<file path="config.mk">
export PLATFORM = ihp-sg13g2
export DESIGN_NAME = spike_rate_encoder
export DESIGN_NICKNAME = d
export VERILOG_FILES = /design/src/rtl/spike_rate_encoder.sv
export SDC_FILE = /design/constraint.sdc
export NUM_CORES = 1
export LEC_CHECK = 0
export BUFFER_PORTS_ARGS = -buffer_cell sg13g2_buf_2
export CORE_MARGIN = 24
export CORE_UTILIZATION = 64
export DETAILED_ROUTE_END_ITERATION = 10
export PLACE_DENSITY = 0.95
export SLEW_MARGIN = 25
export SYNTH_ARGS = -nofsm -noshare
export SYNTH_HDL_FRONTEND = slang
export SYNTH_SLANG_ARGS = --single-unit
</file>
<file path="constraint.sdc">
create_clock -name clk -period 2.2 [get_ports clk]
set_input_delay 0.33 -clock clk [delete_from_list [all_inputs] [get_ports clk]]
set_output_delay 0.33 -clock clk [all_outputs]
set_load 0.05 [all_outputs]
</file>
<file path="src/rtl/spike_rate_encoder.sv">
// Rate-coded spike source: per-channel rates loaded via valid/ready, applied per frame.
// Optional LFSR (Bernoulli) spike mode is enabled by defining SPIKE_ENC_STOCHASTIC_EN.
module spike_rate_encoder #(
  parameter int NUM_CH = 3,
  parameter int RATE_W = 4,
  parameter int WINDOW = 16
`ifdef SPIKE_ENC_STOCHASTIC_EN
  , parameter logic [15:0] LFSR_SEED = 16'hACE1
`endif
) (
  input  logic                     clk,
  input  logic                     rst,
  input  logic                     start,
  input  logic                     stop,
  input  logic                     continuous,
  input  logic                     rate_valid,
  output logic                     rate_ready,
  input  logic [NUM_CH*RATE_W-1:0] rate_data,
  output logic [NUM_CH-1:0]        spike_out,
  output logic                     busy,
  output logic                     frame_done
);

  localparam int RW    = NUM_CH * RATE_W;
  localparam int CNT_W = (WINDOW > 1) ? $clog2(WINDOW) : 1;
  localparam logic [CNT_W-1:0] LAST = CNT_W'(WINDOW - 1);

  typedef enum logic {IDLE, RUN} state_e;

  state_e            state_q, state_d;
  logic [CNT_W-1:0]  cnt_q, cnt_d;
  logic              pend_q, pend_d;
  logic [RW-1:0]     shadow_q, shadow_d;
  logic [RW-1:0]     rate_q, rate_d;
  logic [NUM_CH-1:0] spike_q, spike_d;
  logic              reload, step, xfer;
`ifdef SPIKE_ENC_STOCHASTIC_EN
  logic [15:0]       lfsr_q, lfsr_d;
`else
  logic [RW-1:0]     acc_q, acc_d;
`endif

  assign rate_ready = !pend_q;
  assign busy       = (state_q == RUN);
  assign spike_out  = spike_q;
  assign xfer       = rate_valid && !pend_q;

  // The accumulate for RUN cycle k happens on the edge entering it,
  // so the spike register shows cycle k's carry during cycle k.
  always_comb begin
    state_d    = state_q;
    cnt_d      = cnt_q;
    pend_d     = pend_q;
    shadow_d   = shadow_q;
    rate_d     = rate_q;
    spike_d    = '0;
    frame_done = 1'b0;
    reload     = 1'b0;
    step       = 1'b0;
`ifdef SPIKE_ENC_STOCHASTIC_EN
    lfsr_d     = lfsr_q;
`else
    acc_d      = acc_q;
`endif

    unique case (state_q)
      IDLE: begin
        if (start && !stop) begin
          state_d = RUN;
          reload  = 1'b1;
        end
      end
      RUN: begin
        if (stop) begin
          state_d = IDLE;
        end else if (cnt_q == LAST) begin
          frame_done = 1'b1;
          if (continuous) reload  = 1'b1;
          else            state_d = IDLE;
        end else begin
          step  = 1'b1;
          cnt_d = cnt_q + 1'b1;
        end
      end
    endcase

    if (reload) begin
      step  = 1'b1;
      cnt_d = '0;
      if (pend_q) begin
        rate_d = shadow_q;
        pend_d = 1'b0;
      end
    end

    // xfer needs !pend_q, so it never collides with a consuming reload
    if (xfer) begin
      shadow_d = rate_data;
      pend_d   = 1'b1;
    end

    if (step) begin
`ifdef SPIKE_ENC_STOCHASTIC_EN
      for (int c = 0; c < NUM_CH; c++) begin
        spike_d[c] = rate_d[c*RATE_W +: RATE_W] >
                     (lfsr_q[c*RATE_W +: RATE_W] ^ lfsr_q[15 -: RATE_W]);
      end
      lfsr_d = {lfsr_q[14:0],
                lfsr_q[15] ^ lfsr_q[13] ^ lfsr_q[12] ^ lfsr_q[10]};
`else
      for (int c = 0; c < NUM_CH; c++) begin
        {spike_d[c], acc_d[c*RATE_W +: RATE_W]} =
          {1'b0, (reload ? {RATE_W{1'b0}} : acc_q[c*RATE_W +: RATE_W])} +
          {1'b0, rate_d[c*RATE_W +: RATE_W]};
      end
`endif
    end
  end

  always_ff @(posedge clk or posedge rst) begin
    if (rst) begin
      state_q  <= IDLE;
      cnt_q    <= '0;
      pend_q   <= 1'b0;
      shadow_q <= '0;
      rate_q   <= '0;
      spike_q  <= '0;
`ifdef SPIKE_ENC_STOCHASTIC_EN
      lfsr_q   <= LFSR_SEED;
`else
      acc_q    <= '0;
`endif
    end else begin
      state_q  <= state_d;
      cnt_q    <= cnt_d;
      pend_q   <= pend_d;
      shadow_q <= shadow_d;
      rate_q   <= rate_d;
      spike_q  <= spike_d;
`ifdef SPIKE_ENC_STOCHASTIC_EN
      lfsr_q   <= lfsr_d;
`else
      acc_q    <= acc_d;
`endif
    end
  end

endmodule
</file>
* Yosys cells after proc, flatten, opt, wreduce, memory -nomap -nowiden
Index checks and enable logic that the tools add are counted.
** Word-level totals
- Bits in writable memories :: 0
- Bits of input ports :: 18
- Memories kept :: 0
- Memory bits (read-only) :: 0
- Latch bits :: 0
- Word-level logic and storage cells :: 49
- Output and inout bits :: 6
- Flip-flop bits (word level) :: 45
** Operators by class
- Shifts and indexed selects :: 0
- Divide/modulo/power cells :: 0
- $mul :: 0
- Reduce and logical (&&, ||, !) cells :: 7
- $lt $le $gt $ge :: 0
- Add/sub/neg operators :: 4
- Mux-type cells :: 27
- Bitwise operators :: 1
- Eq/ne operators :: 3
** Operators by type and width (count)
- $mux W4 :: 7
- $mux W12 :: 2
- $add A4 B4 Y5 :: 3
- $mux W1 :: 15
- $add A4 B1 Y4 const B :: 1
- $eq A4 B4 Y1 const B :: 1
- $pmux W1 S2 :: 2
- $reduce_bool A2 Y1 :: 2
- $mux W3 :: 1
- $reduce_and A3 Y1 :: 1
- $logic_and A1 B1 Y1 :: 2
- $logic_not A1 Y1 :: 2
- $ne A2 B1 Y1 const B :: 1
- $ne A2 B2 Y1 const B :: 1
- $not A1 Y1 :: 1

* Depth between registers and ports, before layout
Gate-level depths: netlist of run 1.
- Depth in word-level cells :: 7
- Gate-level depth with buffers :: 8

* Worst setup path after synthesis of run 1
OpenSTA, ideal clock, no wires.
- Path kind :: flip-flop to flip-flop
- Start :: register state_q (netlist: busy)
- End :: register acc_q[9]
- Setup slack :: 0.813 ns
- Path buffers :: 1
- Stages on the path, launching flop included :: 9
- Arrival time :: 1.261 ns
- Library setup time :: 0.126 ns
- Period minus slack after synthesis :: 1.387 ns
- Path through :: dfrbpq_1 nor2b_2 nand3_1 buf_4 a21oi_2 a221oi_1 and3_1 o21ai_1 nand3_1
** On the way
- Word-level cells in the longest chain between the ends :: 4
- Elaborated cells between the ends (all ways) :: 7
- Classes of those cells :: 1 x add/sub; 5 x mux; 1 x bitwise
** Ends and longest elaborated chain
- from (decl) :: RTL line 30 : state_e state_q, state_d;
- from (signal assigned) :: RTL line 134 : state_q <= state_d;
- $not A1 Y1
- $pmux W1 S2 :: RTL line 66 : unique case (state_q)
- $mux W4 or $mux W12 (tied branches) :: RTL line 113, 87
- $add A4 B4 Y5 :: RTL line 113 : {1'b0, (reload ? {RATE_W{1'b0}} : acc_q[c*RATE_W +: RATE_W])} +
- to (signal assigned) :: RTL line 131 : acc_q <= '0;
- to (signal assigned) :: RTL line 143 : acc_q <= acc_d;
- to (decl) :: RTL line 40 : logic [RW-1:0] acc_q, acc_d;
Several ways; a longest one is shown, not always the timed one.
A chain may end at the register's enable or synchronous reset.

* Worst setup path after layout of run 1
- Start :: register cnt_q[0]
- End :: register acc_q[9]
** On the way
- Word-level cells in the longest chain between the ends :: 6
- Elaborated cells between the ends (all ways) :: 11
- Classes of those cells :: 1 x add/sub; 1 x eq/ne; 9 x mux
** Ends and longest elaborated chain
- from (decl) :: RTL line 31 : logic [CNT_W-1:0] cnt_q, cnt_d;
- from (signal assigned) :: RTL line 135 : cnt_q <= cnt_d;
- $eq A4 B4 Y1 * :: RTL line 76 : end else if (cnt_q == LAST) begin
- $mux W1 :: RTL line 76
- $mux W1 :: RTL line 74 : if (stop) begin
- $pmux W1 S2 :: RTL line 66
- $mux W4 or $mux W12 (tied branches) :: RTL line 113, 87
- $add A4 B4 Y5 :: RTL line 113
Mark *: on every way between the ends. The rest lies on a longest branch, timed or not.

==> run_results.csv, run 1 <==
group,metric,value,unit
worst_setup_path,path_class,"reg2reg",
worst_setup_path,r2r-end,"acc_q[9]$_DFFE_PP0P_",
synthesis,synth_top_area_cell,"dfrbpq_1",
clock_network,htree_levels,3,
clock_network,cts_tree,"built",
flow_run,max-cap-violations,0,
pwr,clock_power_share,0.105,
pwr,sw_frac_of_total,0.2886,
worst_setup_path,r2r_start,"cnt_q[0]$_DFFE_PP0P_",
die,die-area,17580,um2
pwr,power.switching,0.9042,mW
grt,grt_util_all_layers,0.06825,
clock_network,cts.reportedPaths.clkPinSlew,50,ps
synthesis,avgSynthCellArea,17.61,um2
placement,hpwl,6.437,mm
finish,nets,321,
synthesis,ys_ff_latch,45,
sta,drv_fanout,0,
drt,route.detailed.drc,0,
worst_setup_path,startpoint_type,"flip-flop",
pwr,comb_power_share,0.303,
synthesis,synth_area_leaders,"dfrbpq_1 48%, mux2_1 9.1%, a221oi_1 4.4%, a21oi_1 4.2%, o21ai_1 4.0%",
clock_network,clock_tree.root_cell,"buf_4",
worst_setup_path,worstPathArrival,1910,ps
sta,tns,0,ps
drt,firstDrtPassIters,4,
drt,detail-route-antenna-nets,0,
die,initial_core_util,0.6829,
worst_setup_path,cp_data_required_time,2300,ps
synthesis,syn_inst,260,
finish,drive_gt1_frac,0.1447,
grt,antenna_found_initial,0,
drt,drt_iter0_markers,174,
hold_path,hp-start,"rate_data[1]",
worst_setup_path,cp-end-kind,"flip-flop",
die,die_x,132.6,um
synthesis,synthFlopType,"dfrbpq_1",
worst_setup_path,startpoint,"cnt_q[0]$_DFFE_PP0P_",
die,num_rows,21,
synthesis,ys_warn_count,1,
synthesis,syn_nets,278,
pwr,p_per_area,634.1,nW/um2
sta,period_needed,1810,ps
sta,slew_headroom,0.8754,
finish,design_area,4941,um2
clock_network,clockBufferDepth,2,
sta,skew,3.106,ps
drt,wl,8.298,mm
placement,portBuffers,23,
worst_setup_path,worstPathMaxFanout,6,
sta,rsz0062_at_grt,"no",
clock_network,post_cts_resize_count,0,
die,nWellTaps,0,
drt,num_vias,2057,
clock_network,cts_hold_buf,0,
drt,wl_per_cell,27.30,um
sta,final.period_utilization,0.8229,
sta,worst_slew_pin_slew,312.4,ps
clock_network,clock-sinks,45,
synthesis,synth_most_common_cell,"dfrbpq_1",
hold_path,worstHoldPathCells,3,
drt,via_per_inst,6.766,
hold_path,hold_path_end,"shadow_q[1]$_DFFE_PP0P_",
synthesis,synthTopCellsByCount,"45 x dfrbpq_1, 23 x mux2_1, 21 x a21oi_1, 20 x o21ai_1, 15 x nand2_1",
synthesis,ys_types,35,
finish,final_core_util,0.7367,
sta,fmax,552.4,MHz
die,ioPinCount,24,
hold_path,min_path_type,"in2reg",
clock_network,clk_latency,230,ps
grt,grt_max_degree,9,
sta,hold_slack,262.8,ps
grt,overflow,0,
placement,post_dp_cell_area,4794,um2
grt,grt_pass1_wl,13.46,mm
placement,gp_congestion,0.4877,
clock_network,cts_setup_buffers,0,
synthesis,syn_area,4580,um2
finish,areaGrowthSynthToFinish,7.884,%
finish,num_antenna_cells,0,
sta,setup_viol,0,
pwr,p_int,2.229,mW
clock_network,numCtsBuffers,9,
sta,final_hold_viol_count,0,
sta,drv_slew,0,
run_status,status,"completed",
synthesis,seq_area_frac_synth,0.4814,
synthesis,synth.top_cell.area_share,0.4814,
worst_setup_path,r2r_cells,9,
pwr,ir_worst_vdd,5.428,mV
die,die_h,132.6,um
grt,grt_pass1_vias,2046,
die,fp.coreArea,6706,um2
pwr,pwr-share-seq,0.592,
pwr,leakage,141.7,nW
worst_setup_path,reg2reg_slack,390,ps
## metal layers
layer   GRT usage  vias up  wire, um
Metal1          -     1053         -
Metal2     0.1822      930      4370
Metal3    0.09827       72      3472
Metal4   0.002611        2       440
Metal5          0        -        14
## state kept, by name, indices dropped and copies added (netlist names)
register   count
acc_q         12
busy           1
cnt_q          4
pend_q         1
rate_q        12
shadow_q      12
spike_out      3
## worst max-delay path: stages (launching register included)
cell and delay (ps):
dfrbpq_1 240, and4_1 230, nand3_1 220, buf_1 180, a21oi_2 120, buf_1 180, a221oi_1 170, and3_1 130
o21ai_1 110, nand3_1 100
## power by group through the flow
stage	Clock, mW	Sequential [mW]	Combinational (mW)
floorplan	0	1.79	0.767
global placement	0	1.85	0.871
detailed placement	0	1.86	0.930
CTS	0.336	1.85	0.940
global route	0.372	1.89	1.05
finish	0.329	1.85	0.950
## cell usage in the layout, fill, tap and decap left out, types with 14 or more instances in the layout
master	instances
a21oi_1	21
a221oi_1	14
buf_1	20
buf_2	24
dfrbpq_1	45
mux2_1	23
nand2_1	15
nor2_1	14
o21ai_1	20
## cell families after synthesis
family / Yosys count / synth area share
compound gates: 68 / 0.1604
mux: 25 / 0.09984
buf+inv: 22 / 0.04477
flops: 45 / 0.4814
simple gates: 89 / 0.1787
xor+xnor: 11 / 0.03487
## through the flow
stage / power [mW] / cells / worst slack, ps
final: 3.133 / 304 / 389.7
after global routing: 3.313 / 304 / 240.2
after CTS: 3.124 / 304 / 404.8
after detailed placement: 2.791 / 292 / 388.1
after global placement: 2.716 / 292 / 547.5
after floorplan: 2.557 / 260 / 813.1
## worst max-delay path by stage
stage	to	slack, ps	depth (start not counted)
2_1_floorplan	acc_q[9]$_DFFE_PP0P_	810	8
3_3_place_gp	acc_q[9]$_DFFE_PP0P_	550	10
3_5_place_dp	acc_q[9]$_DFFE_PP0P_	390	10
4_1_cts	acc_q[9]$_DFFE_PP0P_	400	9
5_1_grt	acc_q[9]$_DFFE_PP0P_	240	9
6_report	acc_q[9]$_DFFE_PP0P_	390	9
## layout make-up
type | instances | area (um2)
flip-flops and latches | 45 | 2205
multi-input cells | 193 | 2170
fillers | 286 | 1765
repair buffers | 44 | 362.9
clock buffers | 9 | 130.6
inverters | 10 | 56.25
clock inverters | 3 | 16.33
No activity file was read; power rests on OpenSTA's default activity.
==> inputs of run 2 (changes only) <==
- ABC_AREA: unset -> 1
- CORE_UTILIZATION: 64 -> 52
- PLACE_DENSITY: 0.95 -> 0.88
- clock period: 2.2 -> 1.6 ns (I/O delays scaled with it)
==> run_results.csv, run 2 <==
group,metric,value,unit
run_status,status,"completed",
pwr,leakage,189.5,nW
worst_setup_path,r2r-end,"acc_q[6]$_DFFE_PP0P_",
die,nWellTaps,0,
drt,wl,6.813,mm
grt,antenna_found_initial,0,
hold_path,hp-start,"rate_data[7]",
drt,firstDrtPassIters,4,
drt,detail-route-antenna-nets,0,
sta,worst_slew_pin_slew,290.0,ps
clock_network,cts.reportedPaths.clkPinSlew,40,ps
worst_setup_path,path_cells,"inv_1 -> nor2_2 -> nand3_1 -> nand2_2 -> nand2_2 -> buf_1 -> nand2_1 -> nand3_1 -> o21ai_1 -> buf_1 -> a21oi_1 -> o21ai_1 -> o21ai_1",
clock_network,htree_levels,3,
drt,route.detailed.drc,0,
drt,num_vias,1729,
hold_path,worstHoldPathCells,3,
sta,slew_headroom,0.8843,
die,die_x,134.7,um
synthesis,syn_nets,261,
placement,portBuffers,23,
synthesis,synth_top_area_cell,"dfrbpq_1",
grt,overflow,0,
pwr,ir_worst_vdd,8.133,mV
worst_setup_path,startpoint_type,"flip-flop",
clock_network,clock-sinks,45,
finish,final_common_cell,"dfrbpq_1",
die,ioPinCount,24,
pwr,p_per_area,865.1,nW/um2
clock_network,clockBufferDepth,2,
die,die-area,18140,um2
clock_network,clk_latency,230,ps
grt,grt_pass1_wl,10.29,mm
clock_network,numCtsBuffers,9,
die,initial_core_util,0.5437,
clock_network,cts_tree,"built",
synthesis,synthTopCellsByCount,"45 x dfrbpq_1, 41 x nand2_1, 31 x inv_1, 22 x nor2_1, 19 x o21ai_1",
worst_setup_path,r2r_cells,13,
finish,top_regs,"acc_q (12), rate_q (12), shadow_q (12)",
synthesis,ys_ff_latch,45,
die,num_rows,22,
sta,fmax,638.0,MHz
placement,hpwl,5.043,mm
synthesis,ys_warn_count,1,
flow_run,max-cap-violations,0,
synthesis,avgSynthCellArea,16.08,um2
die,fp.coreArea,7185,um2
sta,final_hold_viol_count,0,
sta,hold_slack,181.3,ps
worst_setup_path,r2r_start,"busy$_DFF_PP0_",
drt,wl_per_cell,22.05,um
worst_setup_path,reg2reg_slack,30,ps
drt,via_per_inst,5.595,
clock_network,clock_tree.root_cell,"buf_4",
synthesis,syn_inst,243,
worst_setup_path,cp_data_required_time,1710,ps
synthesis,synth_area_leaders,"dfrbpq_1 56%, nand2_1 7.6%, o21ai_1 4.4%, inv_1 4.3%, nor2_1 4.1%",
hold_path,min_path_type,"in2reg",
worst_setup_path,worstPathMaxFanout,6,
placement,gp_congestion,0.5184,
finish,final_cell_mix,"42 x dfrbpq_1, 37 x nand2_1, 34 x inv_1",
sta,period_needed,1567,ps
worst_setup_path,cpMostUsedCell,"o21ai_1",
worst_setup_path,cpPeakStageDelay,200,ps
clock_network,cts_hold_buf,0,
worst_setup_path,worstPathArrival,1680,ps
finish,areaGrowthSynthToFinish,17.09,%
worst_setup_path,cp-end-kind,"flip-flop",
sta,setup_viol,0,
finish,nFillCells,361,
synthesis,synth_most_common_cell,"dfrbpq_1",
sta,drv_fanout,0,
finish,num_antenna_cells,0,
sta,tns,0,ps
sta,skew,3.712,ps
grt,grt_pass1_vias,1694,
worst_setup_path,crit_slowest_cell,"o21ai_1",
sta,final.period_utilization,0.9796,
synthesis,synthFlopType,"dfrbpq_1",
die,die_h,134.7,um
sta,drv_slew,0,
synthesis,ys_types,20,
synthesis,syn_area,3906,um2
finish,drive_gt1_frac,0.1942,
hold_path,hold_path_end,"shadow_q[7]$_DFFE_PP0P_",
grt,grt_max_degree,9,
drt,drt_iter0_markers,95,
synthesis,seq_area_frac_synth,0.5643,
grt,grt_util_all_layers,0.05153,
finish,nets,326,
synthesis,synth.top_cell.area_share,0.5643,
worst_setup_path,path_class,"reg2reg",
==> run 2: cell count changes after synthesis, moves of 10 or more <==
cell,previous run,this run
mux2_1,23,5
a221oi_1,14,0
nor2b_1,4,14
and2_1,12,1
inv_1,9,31
nand2_1,15,41
==> run 2: final cells by class <==
| type | count | area [um2] | share of cell area |
|---|---|---|---|
| sequential | 45 | 2210 | 0.4831 |
| multi-input combinational | 160 | 1491 | 0.3261 |
| timing repair buffer | 61 | 557.0 | 0.1218 |
| inverter | 31 | 168.7 | 0.03689 |
| clock buffer | 9 | 130.6 | 0.02856 |
| clock inverter | 3 | 16.33 | 0.003570 |
==> run 2: kinds of logic (layout without fill, tap and decap cells) <==
logic type	after synthesis	after routing	share of synthesized area
multiplexers	5	5	0.02322
AND/OR/NAND/NOR	112	112	0.2378
XOR/XNOR	11	11	0.04087
flip-flops	45	45	0.5643
buffers and inverters	38	104	0.05945
AO/OA/AOI/OAI	32	32	0.07431
==> run 2: stage by stage <==
stage                     area, um2  power, mW  cells    util  setup WS (ps)
final                          4574      3.957    309  0.6366          32.56
after global routing           4574      4.188    309  0.6366         -64.41
after CTS                      4405      3.870    294  0.6131          15.32
after detailed placement       4258      3.418    282  0.5927         -53.03
after global placement         4258      3.345    282  0.5927          39.76
after floorplan                3906      3.122    243       -          78.14
==> run 2: where the power goes <==
group          switching (mW)  internal [mW]
Clock                   0.246          0.212
Sequential              0.103           2.17
Combinational           0.713          0.510
==> run 2: worst max path at each step <==
| stage | startpoint | slack, ps | cells after the start | end |
|---|---|---|---|---|
| after floorplan | busy$_DFF_PP0_ | 80 | 14 | acc_q[7]$_DFFE_PP0P_ |
| after global placement | stop | 40 | 14 | acc_q[3]$_DFFE_PP0P_ |
| after detailed placement | stop | -50 | 13 | acc_q[7]$_DFFE_PP0P_ |
| after CTS | cnt_q[1]$_DFFE_PP0P_ | 20 | 12 | acc_q[7]$_DFFE_PP0P_ |
| after global routing | busy$_DFF_PP0_ | -60 | 13 | acc_q[6]$_DFFE_PP0P_ |
| final | busy$_DFF_PP0_ | 30 | 13 | acc_q[6]$_DFFE_PP0P_ |
==> run 2: routing by layer <==
metal	vias up	track usage	routed length [um]
Metal5	-	0	0
Metal4	0	0	252
Metal3	40	0.07587	2767
Metal2	757	0.1374	3793
Metal1	932	-	-
==> run 2: worst max-delay path, delay by kind of cell (launching register included) <==
| kind | cells | cell delay (ps) |
|---|---|---|
| compound gates | 4 | 390 |
| simple gates | 6 | 580 |
| buf+inv | 3 | 290 |
| flops | 1 | 190 |
==> run 2: timing repair <==
| item | in CTS | in global routing |
|---|---|---|
| setup endpoints to repair | 0 | 11 |
| setup buffers | 0 | 15 |
| gates resized for setup | 0 | 15 |
| endpoints found under the hold margin | 0 | 0 |
